<file path="config.mk">
export PLATFORM = ihp-sg13g2
export DESIGN_NAME = usb_rx_line_decoder_flat
export DESIGN_NICKNAME = d
export VERILOG_FILES = /design/src/rtl/usb_rx_line_decoder_pkg.sv /design/src/rtl/usb_rx_line_decoder_if.sv /design/src/rtl/usb_rx_line_decoder_unstuff.sv /design/src/rtl/usb_rx_line_decoder.sv /design/src/flat_wrapper.sv
export SDC_FILE = /design/constraint.sdc
export NUM_CORES = 1
export LEC_CHECK = 0
export BUFFER_PORTS_ARGS = -buffer_cell sg13g2_buf_2
export CAP_MARGIN = 20
export CORE_ASPECT_RATIO = 0.7
export CORE_MARGIN = 20
export CORE_UTILIZATION = 41
export DETAILED_ROUTE_END_ITERATION = 10
export PLACE_DENSITY = 0.65
export SETUP_SLACK_MARGIN = 0.2
export SLEW_MARGIN = 20
export SYNTH_ARGS = -nofsm -noshare
export SYNTH_HDL_FRONTEND = slang
export SYNTH_SLANG_ARGS = --single-unit
</file>
<file path="constraint.sdc">
create_clock -name i_clk -period 3.2 [get_ports i_clk]
set_clock_uncertainty 0.15 [all_clocks]
set_input_delay 0.16 -clock i_clk [delete_from_list [all_inputs] [get_ports i_clk]]
set_output_delay 0.16 -clock i_clk [all_outputs]
set_load 0.03 [all_outputs]
</file>
<file path="src/rtl/usb_rx_line_decoder_pkg.sv">
// Shared definitions for the USB full-speed receive line decoder:
// line-state encodings, FSM states and default parameters.
package usb_rx_line_decoder_pkg;

   typedef enum logic [1:0] {
      LS_SE0 = 2'b00,
      LS_K   = 2'b01,
      LS_J   = 2'b10,
      LS_SE1 = 2'b11
   } line_state_e;

   typedef enum logic [2:0] {
      IDLE,
      SYNC,
      DATA,
      EOP,
      ERRWAIT
   } rx_state_e;

   localparam int STUFF_LIMIT_DEF = 6;
   localparam int SYNC_MIN_Z_DEF  = 5;

   function automatic logic is_jk(input line_state_e ls);
      return (ls == LS_J) || (ls == LS_K);
   endfunction

endpackage

</file>
<file path="src/rtl/usb_rx_line_decoder_if.sv">
// Receive-side byte bus from the line decoder to the packet decoder.
interface usb_rx_line_decoder_if;
   logic       rx_active;
   logic       rx_valid;
   logic [7:0] rx_data;
   logic       rx_eop;
   logic       rx_error;

   modport master (output rx_active, rx_valid, rx_data, rx_eop, rx_error);
   modport slave  (input  rx_active, rx_valid, rx_data, rx_eop, rx_error);
endinterface

</file>
<file path="src/rtl/usb_rx_line_decoder_unstuff.sv">
// NRZI decode and bit-unstuffing: turns J/K samples into decoded bits,
// drops the stuffed 0 after a run of ones and flags a missing stuff bit.
module usb_rx_line_decoder_unstuff
   import usb_rx_line_decoder_pkg::*;
#(
   parameter int STUFF_LIMIT = STUFF_LIMIT_DEF
) (
   input  logic        i_clk,
   input  logic        i_rst_n,
   input  logic        i_strobe,
   input  line_state_e i_ls,
   input  logic        i_en,
   input  logic        i_clr,
   output logic        o_dec,
   output logic        o_bit_valid,
   output logic        o_bit_val,
   output logic        o_stuff_err
);

   localparam int OW = $clog2(STUFF_LIMIT + 1);

   line_state_e   r_prev;
   logic [OW-1:0] r_ones;
   logic          w_jk;
   logic          w_stuff;
   logic          w_take;

   assign w_jk    = is_jk(i_ls);
   assign w_stuff = (r_ones == OW'(STUFF_LIMIT));
   assign w_take  = i_strobe && i_en && w_jk;

   // Decoded value is only meaningful on J/K samples.
   assign o_dec       = (i_ls == r_prev);
   assign o_bit_val   = o_dec;
   assign o_bit_valid = w_take && !w_stuff;
   assign o_stuff_err = w_take && w_stuff && o_dec;

   always_ff @(posedge i_clk) begin
      if (!i_rst_n) begin
         r_prev <= LS_J;
         r_ones <= '0;
      end else begin
         if (i_strobe && w_jk)
            r_prev <= i_ls;
         if (i_clr)
            r_ones <= '0;
         else if (w_take)
            r_ones <= (o_dec && !w_stuff) ? r_ones + OW'(1) : '0;
      end
   end

endmodule

</file>
<file path="src/rtl/usb_rx_line_decoder.sv">
// USB FS receive front end: SYNC hunt, byte assembly, EOP and line-error
// detection on top of the NRZI/unstuff stage.
module usb_rx_line_decoder
   import usb_rx_line_decoder_pkg::*;
#(
   parameter int STUFF_LIMIT = STUFF_LIMIT_DEF,
   parameter int SYNC_MIN_Z  = SYNC_MIN_Z_DEF
) (
   input  logic                   i_clk,
   input  logic                   i_rst_n,
   input  logic                   i_bit_strobe,
   input  logic                   i_line_dp,
   input  logic                   i_line_dn,
   usb_rx_line_decoder_if.master  o_rx
);

   localparam int ZW = $clog2(SYNC_MIN_Z + 1);

   rx_state_e   r_state, w_next;
   line_state_e w_ls;
   logic [ZW-1:0] r_zcnt;
   logic [2:0]  r_bitcnt;
   logic [7:0]  r_sr;
   logic        r_se0_seen;
   logic        r_active, r_valid, r_eop, r_error;
   logic [7:0]  r_data;
   logic        w_clr, w_eop, w_err, w_en;
   logic        w_dec, w_bit_valid, w_bit_val, w_stuff_err;

   assign w_ls = line_state_e'({i_line_dp, i_line_dn});
   assign w_en = (r_state == DATA);

   usb_rx_line_decoder_unstuff #(.STUFF_LIMIT(STUFF_LIMIT)) u_unstuff (
      .i_clk       (i_clk),
      .i_rst_n     (i_rst_n),
      .i_strobe    (i_bit_strobe),
      .i_ls        (w_ls),
      .i_en        (w_en),
      .i_clr       (w_clr),
      .o_dec       (w_dec),
      .o_bit_valid (w_bit_valid),
      .o_bit_val   (w_bit_val),
      .o_stuff_err (w_stuff_err)
   );

   always_ff @(posedge i_clk) begin
      if (!i_rst_n) r_state <= IDLE;
      else          r_state <= w_next;
   end

   always_comb begin
      w_next = r_state;
      w_clr  = 1'b0;
      w_eop  = 1'b0;
      w_err  = 1'b0;
      if (i_bit_strobe) begin
         unique case (r_state)
            IDLE: if (w_ls == LS_K) w_next = SYNC;
            SYNC: begin
               if (!is_jk(w_ls)) begin
                  w_next = IDLE;
               end else if (w_dec) begin
                  if (r_zcnt >= ZW'(SYNC_MIN_Z)) begin
                     w_next = DATA;
                     w_clr  = 1'b1;
                  end else begin
                     w_next = IDLE;
                  end
               end
            end
            DATA: begin
               if (w_ls == LS_SE0) begin
                  w_next = EOP;
               end else if (w_ls == LS_SE1 || w_stuff_err) begin
                  w_err  = 1'b1;
                  w_next = ERRWAIT;
               end
            end
            // A partial byte at SE0 is reported with the EOP itself.
            EOP: begin
               if (w_ls == LS_J) begin
                  w_eop  = 1'b1;
                  w_err  = (r_bitcnt != 3'd0);
                  w_next = IDLE;
               end else if (w_ls != LS_SE0) begin
                  w_err  = 1'b1;
                  w_next = ERRWAIT;
               end
            end
            ERRWAIT: begin
               if (w_ls == LS_J && r_se0_seen) begin
                  w_eop  = 1'b1;
                  w_next = IDLE;
               end
            end
            default: w_next = IDLE;
         endcase
      end
   end

   always_ff @(posedge i_clk) begin
      if (!i_rst_n) begin
         r_zcnt     <= '0;
         r_bitcnt   <= '0;
         r_sr       <= '0;
         r_se0_seen <= 1'b0;
         r_active   <= 1'b0;
         r_valid    <= 1'b0;
         r_eop      <= 1'b0;
         r_error    <= 1'b0;
         r_data     <= '0;
      end else begin
         r_valid  <= 1'b0;
         r_eop    <= w_eop;
         r_error  <= w_err;
         r_active <= (w_next == DATA) || (w_next == EOP) || (w_next == ERRWAIT);
         if (i_bit_strobe) begin
            r_se0_seen <= (r_state == ERRWAIT) && (w_ls == LS_SE0);
            if (r_state == IDLE)
               r_zcnt <= ZW'(1);
            else if (r_state == SYNC && is_jk(w_ls) && !w_dec && r_zcnt != ZW'(SYNC_MIN_Z))
               r_zcnt <= r_zcnt + ZW'(1);
         end
         // LSB arrives first, so new bits enter at the top and shift down.
         if (w_clr) begin
            r_bitcnt <= '0;
         end else if (w_bit_valid) begin
            r_sr     <= {w_bit_val, r_sr[7:1]};
            r_bitcnt <= r_bitcnt + 3'd1;
            if (r_bitcnt == 3'd7) begin
               r_data  <= {w_bit_val, r_sr[7:1]};
               r_valid <= 1'b1;
            end
         end
      end
   end

   assign o_rx.rx_active = r_active;
   assign o_rx.rx_valid  = r_valid;
   assign o_rx.rx_data   = r_data;
   assign o_rx.rx_eop    = r_eop;
   assign o_rx.rx_error  = r_error;

endmodule

</file>
<file path="src/flat_wrapper.sv">
// flat-port wrapper written by rule: the top's interface ports become plain ports
module usb_rx_line_decoder_flat import usb_rx_line_decoder_pkg::*;
#(
   parameter int STUFF_LIMIT = STUFF_LIMIT_DEF,
   parameter int SYNC_MIN_Z  = SYNC_MIN_Z_DEF
)
  (i_clk, i_rst_n, i_bit_strobe, i_line_dp, i_line_dn, o_rx_rx_active, o_rx_rx_valid, o_rx_rx_data, o_rx_rx_eop, o_rx_rx_error);
  usb_rx_line_decoder_if o_rx_i ();
  input  logic i_clk;
  input  logic i_rst_n;
  input  logic i_bit_strobe;
  input  logic i_line_dp;
  input  logic i_line_dn;
  output wire logic [$bits(o_rx_i.rx_active)-1:0] o_rx_rx_active;
  output wire logic [$bits(o_rx_i.rx_valid)-1:0] o_rx_rx_valid;
  output wire logic [$bits(o_rx_i.rx_data)-1:0] o_rx_rx_data;
  output wire logic [$bits(o_rx_i.rx_eop)-1:0] o_rx_rx_eop;
  output wire logic [$bits(o_rx_i.rx_error)-1:0] o_rx_rx_error;
  assign o_rx_rx_active = o_rx_i.rx_active;
  assign o_rx_rx_valid = o_rx_i.rx_valid;
  assign o_rx_rx_data = o_rx_i.rx_data;
  assign o_rx_rx_eop = o_rx_i.rx_eop;
  assign o_rx_rx_error = o_rx_i.rx_error;
  usb_rx_line_decoder #(.STUFF_LIMIT(STUFF_LIMIT), .SYNC_MIN_Z(SYNC_MIN_Z)) u_core (.i_clk(i_clk), .i_rst_n(i_rst_n), .i_bit_strobe(i_bit_strobe), .i_line_dp(i_line_dp), .i_line_dn(i_line_dn), .o_rx(o_rx_i));
endmodule
</file>
<file path="ihp-sg13g2_excerpts/config.mk">
# Some lines of ihp-sg13g2/config.mk
# The design's config.mk overrides what is set with ?=.
export DONT_USE_CELLS += \
sg13g2_lgcp_1 \
sg13g2_sighold \
sg13g2_slgcp_1 \
sg13g2_dfrbp_2
export MIN_ROUTING_LAYER    ?= Metal2
export MAX_ROUTING_LAYER    ?= Metal5
</file>
<file path="ihp-sg13g2_excerpts/tech.lef">
# Some lines of ihp-sg13g2/lef/sg13g2_tech.lef
LAYER Metal2
  TYPE ROUTING ;
  DIRECTION VERTICAL ;
  PITCH 0.48 ;
  WIDTH 0.20 ;
END Metal2
LAYER Metal3
  TYPE ROUTING ;
  DIRECTION HORIZONTAL ;
  PITCH 0.42 ;
  WIDTH 0.20 ;
END Metal3
LAYER Metal4
  TYPE ROUTING ;
  DIRECTION VERTICAL ;
  PITCH 0.48 ;
  WIDTH 0.20 ;
END Metal4
LAYER Metal5
  TYPE ROUTING ;
  DIRECTION HORIZONTAL ;
  PITCH 0.42 ;
  WIDTH 0.20 ;
END Metal5
# Some lines of ihp-sg13g2/lef/sg13g2_stdcell.lef
SITE CoreSite
  CLASS CORE ;
  SIZE 0.48 BY 3.78 ;
END CoreSite
</file>
<file path="ihp-sg13g2_excerpts/setRC.tcl">
# Some lines of ihp-sg13g2/setRC.tcl
# Resistance in kohm and capacitance in pF, per um of wire. Final timing uses extracted values instead.
set_layer_rc -layer Metal2 -resistance 2.53519E-03 -capacitance 1.69121E-04
set_layer_rc -layer Metal3 -resistance 1.54329E-03 -capacitance 1.82832E-04
set_layer_rc -layer Metal4 -resistance 6.31424E-04 -capacitance 1.66454E-04
set_layer_rc -layer Metal5 -resistance 6.84051E-04 -capacitance 8.57431E-05
set_wire_rc -signal -resistance 2.07259E-03 -capacitance 1.73072E-04
set_wire_rc -clock -resistance 2.48603E-03 -capacitance 1.44812E-04
</file>
<file path="ihp-sg13g2_excerpts/cells.lib">
/* Parts of the Liberty data used for synthesis and timing (excerpt, values as in the source). It
   holds, for a selection of cell families, the type with the most total area after synthesis of run
   1. It also covers part of the worst setup path after synthesis of run 1. Some of that path's arcs
   have their delay table, in full. Further tables are examples, with their first few index points
   only. Everything else is left out. */
/* ihp-sg13g2/lib/sg13g2_stdcell_typ_1p20V_25C.lib */
library (sg13g2_stdcell_typ_1p20V_25C) {
  delay_model : table_lookup;
  capacitive_load_unit (1,pf);
  leakage_power_unit : "1pW";
  time_unit : "1ns";
  voltage_unit : "1V";
  input_threshold_pct_fall : 50;
  input_threshold_pct_rise : 50;
  nom_temperature : 25;
  nom_voltage : 1.2;
  output_threshold_pct_fall : 50;
  output_threshold_pct_rise : 50;
  slew_lower_threshold_pct_fall : 20;
  slew_lower_threshold_pct_rise : 20;
  slew_upper_threshold_pct_fall : 80;
  slew_upper_threshold_pct_rise : 80;
  operating_conditions (sg13g2_stdcell_typ_1p20V_25C) {
    process : 1;
    temperature : 25;
    voltage : 1.2;
  }
  lu_table_template (TIMING_DELAY_7x7ds1) {
    variable_1 : input_net_transition;
    variable_2 : total_output_net_capacitance;
  }
  power_lut_template (passive_POWER_7x1ds1) {
    variable_1 : input_transition_time;
  }
  cell (sg13g2_a21oi_1) {
    area : 9.072;
    cell_leakage_power : 114.477;
    pin (Y) {
      direction : "output";
      function : "!((A1*A2)+B1)";
    }
    pin (A1) {
      direction : "input";
      capacitance : 0.00301392;
    }
    pin (A2) {
      direction : "input";
      capacitance : 0.00304949;
    }
    pin (B1) {
      direction : "input";
      capacitance : 0.00287829;
    }
  }
  cell (sg13g2_dfrbpq_1) {
    area : 48.9888;
    cell_leakage_power : 510.516;
    pin (Q) {
      direction : "output";
      function : "IQ";
      timing () {
        related_pin : "CLK";
        timing_sense : non_unate;
        timing_type : rising_edge;
        cell_rise (TIMING_DELAY_7x7ds1) {
          index_1 ("0.0186, 0.0966, 0.174, 0.3294, 0.6408, 1.263, 2.5074");
          index_2 ("0.001, 0.0234, 0.039, 0.0648, 0.108, 0.18, 0.3");
          values ( \
            "0.156312, 0.221556, 0.264872, 0.336742, 0.456284, 0.655461, 0.98727", \
            "0.193883, 0.259702, 0.303134, 0.374646, 0.494267, 0.693571, 1.02603", \
            "0.219552, 0.28525, 0.328671, 0.400172, 0.519756, 0.718981, 1.05283", \
            "0.258003, 0.323679, 0.367198, 0.438686, 0.558207, 0.75734, 1.0894", \
            "0.313349, 0.378983, 0.422406, 0.494019, 0.613563, 0.812697, 1.14462", \
            "0.389671, 0.455303, 0.498808, 0.570266, 0.689911, 0.889149, 1.22102", \
            "0.492522, 0.55849, 0.601935, 0.673454, 0.793027, 0.992345, 1.32417" \
          );
        }
      }
    }
    pin (CLK) {
      direction : "input";
      capacitance : 0.00276968;
      internal_power () {
        rise_power (passive_POWER_7x1ds1) {
          index_1 ("0.0186, 0.0966, 0.174");
          values ( \
            "0.0110468, 0.0106605, 0.0106869" \
          );
        }
      }
    }
    pin (D) {
      direction : "input";
      capacitance : 0.00141962;
    }
    pin (RESET_B) {
      direction : "input";
      capacitance : 0.00508666;
    }
    ff (IQ,IQN) {
      clear : "RESET_B'";
      clocked_on : "CLK";
      next_state : "D";
    }
  }
  cell (sg13g2_nand2_1) {
    area : 7.2576;
    cell_leakage_power : 81.2456;
    pin (Y) {
      direction : "output";
      function : "!(A*B)";
    }
    pin (A) {
      direction : "input";
      capacitance : 0.00288593;
    }
    pin (B) {
      direction : "input";
      capacitance : 0.00297812;
    }
  }
  cell (sg13g2_nand4_1) {
    area : 10.8864;
    pin (Y) {
      direction : "output";
      function : "!(A*B*C*D)";
      timing () {
        related_pin : "D";
        timing_sense : negative_unate;
        timing_type : combinational;
        cell_fall (TIMING_DELAY_7x7ds1) {
          index_1 ("0.0186, 0.0966, 0.174, 0.3294, 0.6408, 1.263, 2.5074");
          index_2 ("0.001, 0.0234, 0.039, 0.0648, 0.108, 0.18, 0.3");
          values ( \
            "0.0829563, 0.26089, 0.383439, 0.585524, 0.924268, 1.4886, 2.429", \
            "0.108794, 0.289985, 0.412895, 0.615797, 0.954387, 1.51909, 2.45905", \
            "0.1265, 0.313436, 0.436884, 0.639755, 0.978807, 1.54337, 2.48389", \
            "0.15249, 0.354015, 0.480567, 0.684932, 1.02435, 1.58912, 2.53059", \
            "0.187634, 0.422377, 0.557601, 0.77073, 1.11463, 1.68012, 2.62139", \
            "0.228723, 0.531543, 0.685669, 0.918641, 1.28188, 1.86062, 2.80524", \
            "0.284925, 0.693449, 0.885356, 1.15815, 1.56272, 2.18255, 3.1595" \
          );
        }
      }
    }
    pin (A) {
      direction : "input";
      capacitance : 0.00287103;
    }
    pin (B) {
      direction : "input";
      capacitance : 0.00301034;
    }
    pin (C) {
      direction : "input";
      capacitance : 0.00302907;
    }
    pin (D) {
      direction : "input";
      capacitance : 0.00299934;
    }
  }
  cell (sg13g2_nor2_2) {
    area : 10.8864;
    pin (Y) {
      direction : "output";
      function : "!(A+B)";
      timing () {
        related_pin : "A";
        timing_sense : negative_unate;
        timing_type : combinational;
        cell_rise (TIMING_DELAY_7x7ds1) {
          index_1 ("0.0186, 0.0966, 0.174, 0.3294, 0.6408, 1.263, 2.5074");
          index_2 ("0.001, 0.0234, 0.039, 0.0648, 0.108, 0.18, 0.3");
          values ( \
            "0.0393946, 0.106203, 0.15156, 0.226241, 0.351065, 0.55913, 0.905332", \
            "0.0627281, 0.136898, 0.183051, 0.258155, 0.383367, 0.591488, 0.938075", \
            "0.0745904, 0.16073, 0.209575, 0.286174, 0.411712, 0.620061, 0.966714", \
            "0.0886413, 0.198483, 0.254663, 0.338018, 0.468399, 0.678387, 1.02547", \
            "0.103554, 0.253653, 0.325128, 0.424193, 0.570256, 0.792368, 1.14477", \
            "0.12346, 0.326083, 0.422011, 0.551189, 0.728166, 0.984079, 1.36435", \
            "0.151259, 0.4223, 0.551574, 0.725507, 0.961217, 1.27751, 1.72753" \
          );
        }
      }
    }
    pin (A) {
      direction : "input";
      capacitance : 0.00580332;
    }
    pin (B) {
      direction : "input";
      capacitance : 0.00560432;
    }
  }
}
</file>
==> Use of the excerpt's cells after synthesis of run 1 <==
{ "synth_cells_by_type": {"columns": ["cell_type", "count", "area_um2"], "rows": [
  ["dfrbpq_1", 34, 1665.6],
  ["a21oi_1", 29, 263.1],
  ["nand2_1", 29, 210.5],
  ["nand4_1", 2, 21.8],
  ["nor2_2", 2, 21.8],
  ["other types (25)", 110, 1050.5],
  ["total", 206, 3233.2]
]} }

==> Worst setup path after synthesis of run 1, arc by arc <==
Ideal clock, no wire load.
{ "synth_path_start": {"kind": "reg2reg", "launch_clock_arrival_ns": 0.0000} }
{ "synth_path_arcs": {"columns": ["cell_type", "arc", "edge_in_out", "in_slew_ns", "output_load_pF", "cell_delay_ns"], "rows": [
  ["dfrbpq_1", "CLK to Q", "rise to rise", 0.0000, 0.0200, 0.2027],
  ["nor2b_2", "B_N to Y", "rise to rise", 0.0903, 0.0150, 0.1548],
  ["nand4_1", "D to Y", "rise to fall", 0.0803, 0.0036, 0.1239],
  ["buf_4", "A to X", "fall to fall", 0.0870, 0.0227, 0.1105],
  ["nand2b_1", "A_N to Y", "fall to fall", 0.0342, 0.0036, 0.0800],
  ["buf_4", "A to X", "fall to fall", 0.0395, 0.0273, 0.0908],
  ["nor2_2", "A to Y", "fall to rise", 0.0361, 0.0268, 0.1229],
  ["mux2_1", "S to X", "rise to fall", 0.1338, 0.0025, 0.1866],
  ["and2_1", "B to X", "fall to fall", 0.0358, 0.0014, 0.0705]
]} }
{ "synth_capture": {"t_arrival_ns": 1.1428, "required_ns": 2.9333, "path_slack_ns": 1.7906} }

==> reports/metrics.cfg, run 1 <==
[logic_synthesis]
synth-seq-cells = 34
synth-xor-area-share = 0.0269
syn_inst = 206
yosysUniqueCellTypes = 30
synth-compound-area-share = 0.158
avgSynthCellArea_um2 = 15.7
synth_area_leader_cell = dfrbpq_1
netlist_top_cells_count = dfrbpq_1 (34), a21oi_1 (29), nand2_1 (29)
synth_area_um2 = 3230
synthSimpleGateAreaFrac = 0.244
synth_warnings = 1
synthTopCellsByArea = dfrbpq_1 (52%), a21oi_1 (8.1%), nand2_1 (6.5%)
yosysTopAreaCellShare = 0.515
synthFlopType = dfrbpq_1
post-synth-top-count-cell = dfrbpq_1
yosysSeqAreaShare = 0.515
synth_comb_area_leader = simple AND/OR/NAND/NOR gates
synthMuxAreaShare = 0.00561

[setup_path]
cp.required_ns = 3.17
cp_cell_sequence = nor2b_2 > nand4_1 > nand2b_1 > nor2_2 > mux2_1 > and2_1
arrival_ns = 1.76
cp_max_fo = 8
crit_type = flip-flop to flip-flop
slowest_delay_ns = 0.36
crit_path_top_delay_cell = nand4_1
setup.worst_path.start_class = flip-flop
endpoint_kind = flip-flop

[detailed_routing]
routed_wl_mm = 5.34
viasPerCell = 5.48
vias = 1501
first_pass_iters = 4
avgRoutedWirePerCell_um = 19.5
drc = 0
drt_iter0_drc = 54
drtAntennaViolNets = 0

[timing]
fmax_ghz = 0.557
finalWorstSetupSlack_ns = 1.40
hold_viol = 0
setup_tns_ns = 0
relSlewSlack = 0.854
tightest_slew_ns = 0.367
maxSlewViolCount = 0
drv_fanout = 0
rsz0062_at_grt = no
period_share = 0.561
fin_crit_ns = 1.80
finalSetupViolCount = 0

[pwr]
ir_worst_vdd_mv = 1.65
seqPwrFrac = 0.695
leakage_nw = 224
p_total_w = 0.000837
power.switching_w = 0.000135
intPower_w = 0.000701
p_clk_frac = 0.255
pwr_density_cell_nw_per_um2 = 220
pwr-share-comb = 0.050
swShare = 0.162

[cells_and_area]
final_cell_area_um2 = 3800
diodes = 0
drive_above_1_share = 0.102
syn_to_final_growth_pct = 17.7
utilization = 0.530
fin_nets = 275
n_fill_cell = 421

[cts]
htree_levels = 3
cts_buffers = 9
cts_tree = done
cts_resized = 0
cts_setup_buffers = 0
cts.sinks = 34
clkTransAtPathRegs_ns = 0.04
clock_tree.buffer_depth = 2
clock_latency_ns = 0.22
root_buffer = buf_4

[floorplanning]
core_area_um2 = 7190
die_y_um = 114
fp.dieW_um = 146
ioPinCount = 17
start_util = 0.450
n_tap_cell = 0
die-area_um2 = 16700
rows = 18

[grt]
grt_pass1_vias = 1575
grt_max_degree = 9
antenna_found_initial = 0
grt_overflow_total = 0
grt_first_pass_wirelength_mm = 9.12
grt.total_usage = 0.0489

[placed_design]
dp_hpwl_mm = 4.01
preCtsSetupSlack_ns = 1.41
dpl_cell_area_um2 = 3590
gp_routability_congestion = 0.460
port_buffers = 16

[run]
max_cap_viol_count = 0

[worst_hold_path]
hold_path.class = primary input to flip-flop

[run_status]
outcome = complete, no violations

cells by family (layout without fill, tap and decap cells):
| family | after synthesis | in the layout |
|---|---|---|
| other cells | 1 | 34 |
| flops | 34 | 34 |
| simple gates | 91 | 91 |
| xor+xnor | 6 | 6 |
| compound gates | 54 | 54 |
| buf+inv | 19 | 54 |
| mux | 1 | 1 |
power groups by stage:
stage          Combinational, W  Sequential (W)  Clock [W]
6_report              0.0000421        0.000581   0.000213
5_1_grt               0.0000473        0.000581   0.000241
4_1_cts               0.0000409        0.000581   0.000222
3_5_place_dp          0.0000390        0.000588          0
3_3_place_gp          0.0000394        0.000588          0
2_1_floorplan         0.0000294        0.000588          0
repair_timing:
| item | in CTS | in global routing |
|---|---|---|
| hold endpoints to repair | 4 | 0 |
| hold buffers | 3 | 0 |
| endpoints found under the setup margin | 0 | 0 |
metal layers:
layer   vias to the layer above  routed length, um  track usage
Metal5                        -                  0            0
Metal4                        0                 84            0
Metal2                      653               2620        0.117
Metal1                      829                  -            -
Metal3                       19               2640       0.0834
layout by cell type (no fill, tap or decap):
| cell | instances |
|---|---|
| dfrbpq_1 | 34 |
| tiehi | 34 |
| nand2_1 | 29 |
| a21oi_1 | 29 |
| o21ai_1 | 19 |
| buf_2 | 16 |
| nor2_1 | 15 |
| inv_1 | 14 |
| nand3_1 | 12 |
| buf_1 | 12 |
| nor3_1 | 9 |
| buf_4 | 9 |
| and2_1 | 6 |
| nand3b_1 | 4 |
| xor2_1 | 3 |
| xnor2_1 | 3 |
| nor2b_1 | 3 |
| or2_1 | 3 |
| dlygate4sd3_1 | 3 |
| a21o_1 | 2 |
| nand4_1 | 2 |
| nor2_2 | 2 |
| or3_1 | 2 |
| a22oi_1 | 2 |
| a221oi_1 | 2 |
| nor2b_2 | 1 |
| nand2b_1 | 1 |
| mux2_1 | 1 |
| and4_1 | 1 |
| and3_1 | 1 |
worst max-delay path, delay by kind of cell, from the launching register on:
| kind | cells | cell delay, ns |
|---|---|---|
| AND/OR/NAND/NOR | 5 | 1.09 |
| flip-flops | 1 | 0.24 |
| multiplexers | 1 | 0.20 |
cell type report:
type,count,area (um^2),area share
flip-flops and latches,34,1670,0.438
tie cells,34,247,0.0649
repair buffers,31,281,0.0739
clock buffers,9,131,0.0343
clock inverters,6,32.7,0.00858
multi-input cells,152,1400,0.369
inverters,8,43.5,0.0114
sequential cells by signal (all words and copies together), names as in the netlist:
name / flops
u_core.o_rx.rx_active: 1
u_core.r_state: 3
u_core.r_se0_seen: 1
u_core.u_unstuff.r_prev: 2
u_core.o_rx.rx_eop: 1
u_core.r_sr: 7
u_core.o_rx.rx_valid: 1
u_core.r_bitcnt: 3
u_core.u_unstuff.r_ones: 3
u_core.o_rx.rx_data: 8
u_core.o_rx.rx_error: 1
u_core.r_zcnt: 3
metrics by stage:
stage,std cells,hold slack (ns)
6_report,274,0.0401
5_1_grt,274,0.0472
4_1_cts,274,0.0262
3_5_place_dp,256,0.143
3_3_place_gp,256,0.142
2_1_floorplan,239,0.0754
worst paths after layout:
kind	from	end	slack, ns	cells past startpoint
hold reg to reg	u_core.r_sr[1]	u_core.r_sr[1]	0.15	2
setup reg to reg	u_core.r_state[1]	u_core.o_rx.rx_data[7]	1.40	6
hold / removal	i_line_dp	u_core.u_unstuff.r_prev[1]	0.04	3
setup / recovery	u_core.r_state[1]	u_core.o_rx.rx_data[7]	1.40	6
Note: power is estimated with default switching activity, not from simulation.
==> inputs of run 2 (changes only) <==
Clock period 3.2 ns to 1.7 ns, I/O delays scaled along.
==> run 2 against run 1 <==
Cell count up 2.6%. Sequential cell count unchanged. Core utilization up 0.91 points. Final area up 1.7%. Via count up 2.7%. Critical path depth up 1. Worst setup slack worse by 1.1 ns. Routed wire length up 1.1%. Sequential share of layout area down 0.69 points. Die area unchanged.
==> reports/metrics.cfg, run 2 (synthesis results as in run 1) <==
[grt]
antenna_found_initial = 0  ; unchanged
grt_pass1_vias = 1643  ; was 1575
metal3_usage = 0.0863  ; was 0.0834
gr-usage-metal2 = 0.116  ; was 0.117
grt.total_usage = 0.0496  ; was 0.0489
grt_overflow_total = 0  ; unchanged
grt_max_degree = 9  ; unchanged
top_usage_layer = Metal2  ; unchanged
globalRoutemetal4Util = 0  ; unchanged
grt_first_pass_wirelength_mm = 9.12  ; unchanged

[setup_path]
arrival_ns = 1.37  ; was 1.76 ns
setup.worst_path.start_class = flip-flop  ; unchanged
cp_max_fo = 7  ; was 8
cp.required_ns = 1.65  ; was 3.17 ns
crit_type = flip-flop to flip-flop  ; unchanged
endpoint_kind = flip-flop  ; unchanged

[timing]
drv_fanout = 0  ; unchanged
maxSlewViolCount = 0  ; unchanged
period_share = 0.831  ; was 0.561
rsz0062_at_grt = no  ; unchanged
setup_tns_ns = 0  ; unchanged
tightest_slew_ns = 0.250  ; was 0.367 ns
finalSetupViolCount = 0  ; unchanged
fmax_ghz = 0.708  ; was 0.557 GHz
relSlewSlack = 0.900  ; was 0.854
hold_viol = 0  ; unchanged
fin_crit_ns = 1.41  ; was 1.80 ns

[floorplanning]
start_util = 0.450  ; unchanged
core_area_um2 = 7190  ; unchanged
n_tap_cell = 0  ; unchanged
rows = 18  ; unchanged
fp.dieW_um = 146  ; unchanged
ioPinCount = 17  ; unchanged
die_y_um = 114  ; unchanged
die-area_um2 = 16700  ; unchanged

[cts]
clkTransAtPathRegs_ns = 0.04  ; about the same
clock_latency_ns = 0.22  ; about the same
htree_levels = 3  ; unchanged
cts.sinks = 34  ; unchanged
cts_tree = done  ; unchanged
root_buffer = buf_4  ; unchanged
cts_buffers = 9  ; unchanged
clock_tree.buffer_depth = 2  ; unchanged

[cells_and_area]
final_cell_mix = tiehi (34), dfrbpq_1 (33), nand2_1 (29), a21oi_1 (29), o21ai_1 (19)  ; was dfrbpq_1 (34), tiehi (34), nand2_1 (29), a21oi_1 (29), o21ai_1 (19)
final_cell_area_um2 = 3870  ; was 3800 um^2
largest_reg_flops = 8  ; unchanged
multi_input_area_um2 = 1400  ; unchanged
seq_area_um2 = 1670  ; about the same
diodes = 0  ; unchanged
drive_above_1_share = 0.110  ; was 0.102
mostFrequentLayoutCell = tiehi
utilization = 0.539  ; was 0.530
n_fill_cell = 428  ; was 421
fin_nets = 282  ; was 275
syn_to_final_growth_pct = 19.7  ; was 17.7%

[worst_hold_path]
hold_path.class = primary input to flip-flop  ; unchanged

[pwr]
leakage_nw = 219  ; was 224 nW
ir_worst_vdd_mv = 3.75  ; was 1.65 mV
pwr_density_cell_nw_per_um2 = 406  ; was 220 nW/um^2

[detailed_routing]
drt_iter0_drc = 31  ; was 54
drc = 0  ; unchanged
avgRoutedWirePerCell_um = 19.2  ; was 19.5 um
routed_wl_mm = 5.40  ; was 5.34 mm
vias = 1541  ; was 1501
first_pass_iters = 4  ; unchanged
drtAntennaViolNets = 0  ; unchanged
viasPerCell = 5.48  ; about the same

[run]
max_cap_viol_count = 0  ; unchanged

[placed_design]
dp_hpwl_mm = 4.15  ; was 4.01 mm
port_buffers = 16  ; unchanged
gp_routability_congestion = 0.459  ; was 0.460
dpl_cell_area_um2 = 3610  ; was 3590 um^2

[run_status]
outcome = complete, no violations  ; unchanged

[run 2: changes by cell type in the layout (fill, tap and decap cells not counted), sizes merged]
cell,change
buf,+6
dlygate4sd3,+1
[run 2: layout make-up]
class / count / area share
Clock buffer: 9 / 0.0338
Multi-Input combinational cell: 152 / 0.363
Sequential cell: 34 / 0.431
Timing Repair Buffer: 38 / 0.0891
Tie cell: 34 / 0.0638
Clock inverter: 6 / 0.00844
Inverter: 8 / 0.0113
[run 2: worst paths after layout]
check / startpoint / endpoint / slack (ns) / depth (start not counted)
max reg2reg: u_core.r_state[1] / u_core.o_rx.rx_active / 0.29 / 7
max: u_core.r_state[1] / u_core.o_rx.rx_active / 0.29 / 7
min reg2reg: u_core.r_sr[1] / u_core.r_sr[1] / 0.15 / 2
min: i_line_dp / u_core.u_unstuff.r_prev[1] / 0.11 / 4
[run 2: routing by layer]
| metal | share of wire | routed length, um | vias to the layer above |
|---|---|---|---|
| Metal1 | - | - | 843 |
| Metal2 | 0.49 | 2650 | 690 |
| Metal4 | 0.0028 | 15 | 0 |
| Metal5 | 0 | 0 | - |
| Metal3 | 0.51 | 2740 | 8 |
[run 2: repair_timing]
| item | in CTS | in global routing |
|---|---|---|
| resized for setup | 0 | 3 |
| setup endpoints to repair | 0 | 23 |
| endpoints found under the hold margin | 6 | 0 |
| setup buffers | 0 | 3 |
| hold buffers | 4 | 0 |
[run 2: worst max-delay path, stage by stage (launching register included)]
cell and delay, ns:
dfrbpq_2 0.22, nor2b_2 0.15, nand4_1 0.16, buf_2 0.13, or3_1 0.19, and2_1 0.10, a221oi_1 0.14, nor2_1 0.05
[run 2: report_power, final]
group          total (W)  switching, W  internal [W]
registers        0.00109    0.00000597       0.00109
logic          0.0000792     0.0000506     0.0000285
clock network   0.000397      0.000193      0.000204
[run 2: per-stage QoR]
stage / instances / setup slack [ns] / hold slack (ns) / power, W
6_report: 281 / 0.287 / 0.110 / 0.00157
5_1_grt: 281 / 0.198 / 0.112 / 0.00163
4_1_cts: 278 / 0.227 / 0.106 / 0.00158
3_5_place_dp: 259 / 0.241 / 0.129 / 0.00118
3_3_place_gp: 259 / 0.267 / 0.131 / 0.00118
2_1_floorplan: 239 / 0.291 / 0.000359 / 0.00116
==> inputs of run 3 (changes only) <==
Settings changed: PLACE_DENSITY 0.65 to 0.67.
Clock period 1.7 ns to 1.2 ns, I/O delays scaled along.
==> run 3 against run 2 <==
The run now ends with negative setup slack unresolved. Sequential cell count did not move. Sequential power rose by 42%. Fmax rose by 7.4%. Critical endpoint is now u_core.r_bitcnt[2].
==> reports/metrics.cfg, run 3 (synthesis results as in run 1) <==
[detailed_routing]
vias = 1680  ; was 1541
first_pass_iters = 4  ; unchanged
viasPerCell = 5.28  ; was 5.48
avgRoutedWirePerCell_um = 19.4  ; was 19.2 um
drtAntennaViolNets = 0  ; unchanged
routed_wl_mm = 6.18  ; was 5.40 mm
wl_metal3_mm = 3.08  ; was 2.74 mm
metal4_length_um = 126  ; was 15 um
drt_iter0_drc = 60  ; was 31
wl_metal2_mm = 2.97  ; was 2.65 mm
drc = 0  ; unchanged

[floorplanning]
n_tap_cell = 0  ; unchanged
die_y_um = 114  ; unchanged
die-area_um2 = 16700  ; unchanged
fp.dieW_um = 146  ; unchanged
core_area_um2 = 7190  ; unchanged
start_util = 0.450  ; unchanged
rows = 18  ; unchanged
ioPinCount = 17  ; unchanged

[timing]
relSlewSlack = 0.915  ; was 0.900
rsz0062_at_grt = yes  ; was no
finalWorstSetupSlack_ns = -0.116  ; was 0.287 ns
fin_crit_ns = 1.32  ; was 1.41 ns
finalSetupViolCount = 29  ; was 0
hold_viol = 0  ; unchanged
maxSlewViolCount = 0  ; unchanged
fmax_ghz = 0.760  ; was 0.708 GHz
period_share = 1.10  ; was 0.831
tightest_slew_ns = 0.213  ; was 0.250 ns
drv_fanout = 0  ; unchanged

[placed_design]
place_inst = 295  ; was 259
gp_routability_congestion = 0.462  ; was 0.459
dp_hpwl_mm = 4.59  ; was 4.15 mm
port_buffers = 16  ; unchanged

[run_status]
outcome = finished, violations left  ; was complete, no violations
violations = negative setup slack

[cells_and_area]
fin_cells = 318  ; was 281
drive_above_1_share = 0.170  ; was 0.110
final_cell_mix = buf_1 (45), tiehi (34), dfrbpq_1 (33)  ; was tiehi (34), dfrbpq_1 (33), nand2_1 (29), a21oi_1 (29), o21ai_1 (19)
n_fill_cell = 406  ; was 428
largest_reg_flops = 8  ; unchanged
fin_nets = 318  ; was 282
mostFrequentLayoutCell = buf_1  ; was tiehi
diodes = 0  ; unchanged
syn_to_final_growth_pct = 31.0  ; was 19.7%

[cts]
clock_latency_ns = 0.22  ; about the same
clkTransAtPathRegs_ns = 0.04  ; about the same
htree_levels = 3  ; unchanged
cts_tree = done  ; unchanged
clock_tree.buffer_depth = 2  ; unchanged
cts.sinks = 34  ; unchanged
cts_buffers = 9  ; unchanged
root_buffer = buf_4  ; unchanged

[setup_path]
cp_cell_sequence = nor2b_2 > nand4_1 > buf_2 > buf_2 > nor2_2 > nand3_1 > xor2_1 > nor2_1  ; was nor2b_2 > nand4_1 > buf_2 > or3_1 > and2_1 > a221oi_1 > nor2_1
setup.worst_path.start_class = flip-flop  ; unchanged
cp_max_fo = 5  ; was 7
crit_family = simple AND/OR/NAND/NOR gates  ; unchanged
cp.required_ns = 1.16  ; was 1.65 ns
endpoint_kind = flip-flop  ; unchanged
crit_path_top_delay_cell = dfrbpq_2  ; unchanged
cpMostUsedCell = buf_2
crit_type = flip-flop to flip-flop  ; unchanged
arrival_ns = 1.27  ; was 1.37 ns
slowest_delay_ns = 0.19  ; was 0.22 ns
cp_num_buf_inv = 2  ; was 1

[grt]
grt.total_usage = 0.0540  ; was 0.0496
antenna_found_initial = 0  ; unchanged
grt_overflow_total = 0  ; unchanged
grt_max_degree = 9  ; unchanged
grt_pass1_vias = 1739  ; was 1643
grt_first_pass_wirelength_mm = 9.96  ; was 9.12 mm

[pwr]
p_total_w = 0.00227  ; was 0.00157 W
ir_worst_vdd_mv = 7.76  ; was 3.75 mV
pwr_density_cell_nw_per_um2 = 535  ; was 406 nW/um^2
leakage_nw = 200  ; was 219 nW

[run]
max_cap_viol_count = 0  ; unchanged

[worst_hold_path]
hold_path.class = primary input to flip-flop  ; unchanged

run 3: area by class of cell:
cell class              instances  area, um^2  area share
clock inverters                 6        32.7     0.00771
multi-input cells             152        1460       0.346
clock buffers                  10         138      0.0325
tie cells                      34         247      0.0582
inverters                       8        43.5      0.0103
flip-flops and latches         34        1670       0.394
repair buffers                 74         644       0.152
run 3: worst paths after layout:
| check | from | to | slack [ns] | cells past startpoint |
|---|---|---|---|---|
| setup reg to reg | u_core.r_state[1] | u_core.r_bitcnt[2] | -0.12 | 8 |
| hold reg to reg | u_core.r_sr[1] | u_core.r_sr[1] | 0.15 | 2 |
| hold / removal | i_rst_n | u_core.o_rx.rx_active | 0.001 | 3 |
| setup / recovery | u_core.r_state[1] | u_core.r_bitcnt[2] | -0.12 | 8 |
run 3: worst reg2reg max path, stage by stage (launching register included):
cell and delay, ns:
dfrbpq_2 0.19, nor2b_2 0.11, nand4_1 0.12, buf_2 0.12, buf_2 0.11, nor2_2 0.12, nand3_1 0.11, xor2_1 0.12
nor2_1 0.06
run 3: where the power goes:
part | total, W | switching [W] | internal (W)
registers | 0.00155 | 0.00000510 | 0.00154
logic | 0.000147 | 0.0000909 | 0.0000559
clock network | 0.000571 | 0.000273 | 0.000299
total | 0.00227 | 0.000369 | 0.00190
run 3: routing by layer:
layer | share of wire | GRT usage
Metal2 | 0.48 | 0.124
Metal3 | 0.50 | 0.0959
Metal4 | 0.020 | 0
Metal5 | 0 | 0
run 3: what timing repair did:
item,4_1_cts,5_1_grt
hold endpoints to repair,5,0
setup buffers,1,3
pin swaps,20,20
gates resized for setup,9,11
hold buffers,3,0
setup endpoints to repair,32,32
run 3: per-stage QoR:
step | util | hold slack [ns] | cell area (um^2) | setup TNS [ns] | worst slack (ns)
2_1_floorplan | - | -0.0246 | 3490 | -0.935 | -0.155
3_3_place_gp | 0.544 | 0.116 | 3910 | -2.43 | -0.139
3_5_place_dp | 0.544 | 0.119 | 3910 | -1.83 | -0.118
4_1_cts | 0.580 | 0.000345 | 4170 | -0.861 | -0.0597
5_1_grt | 0.590 | 0.00472 | 4240 | -4.54 | -0.191
6_report | 0.590 | 0.00148 | 4240 | -2.18 | -0.116
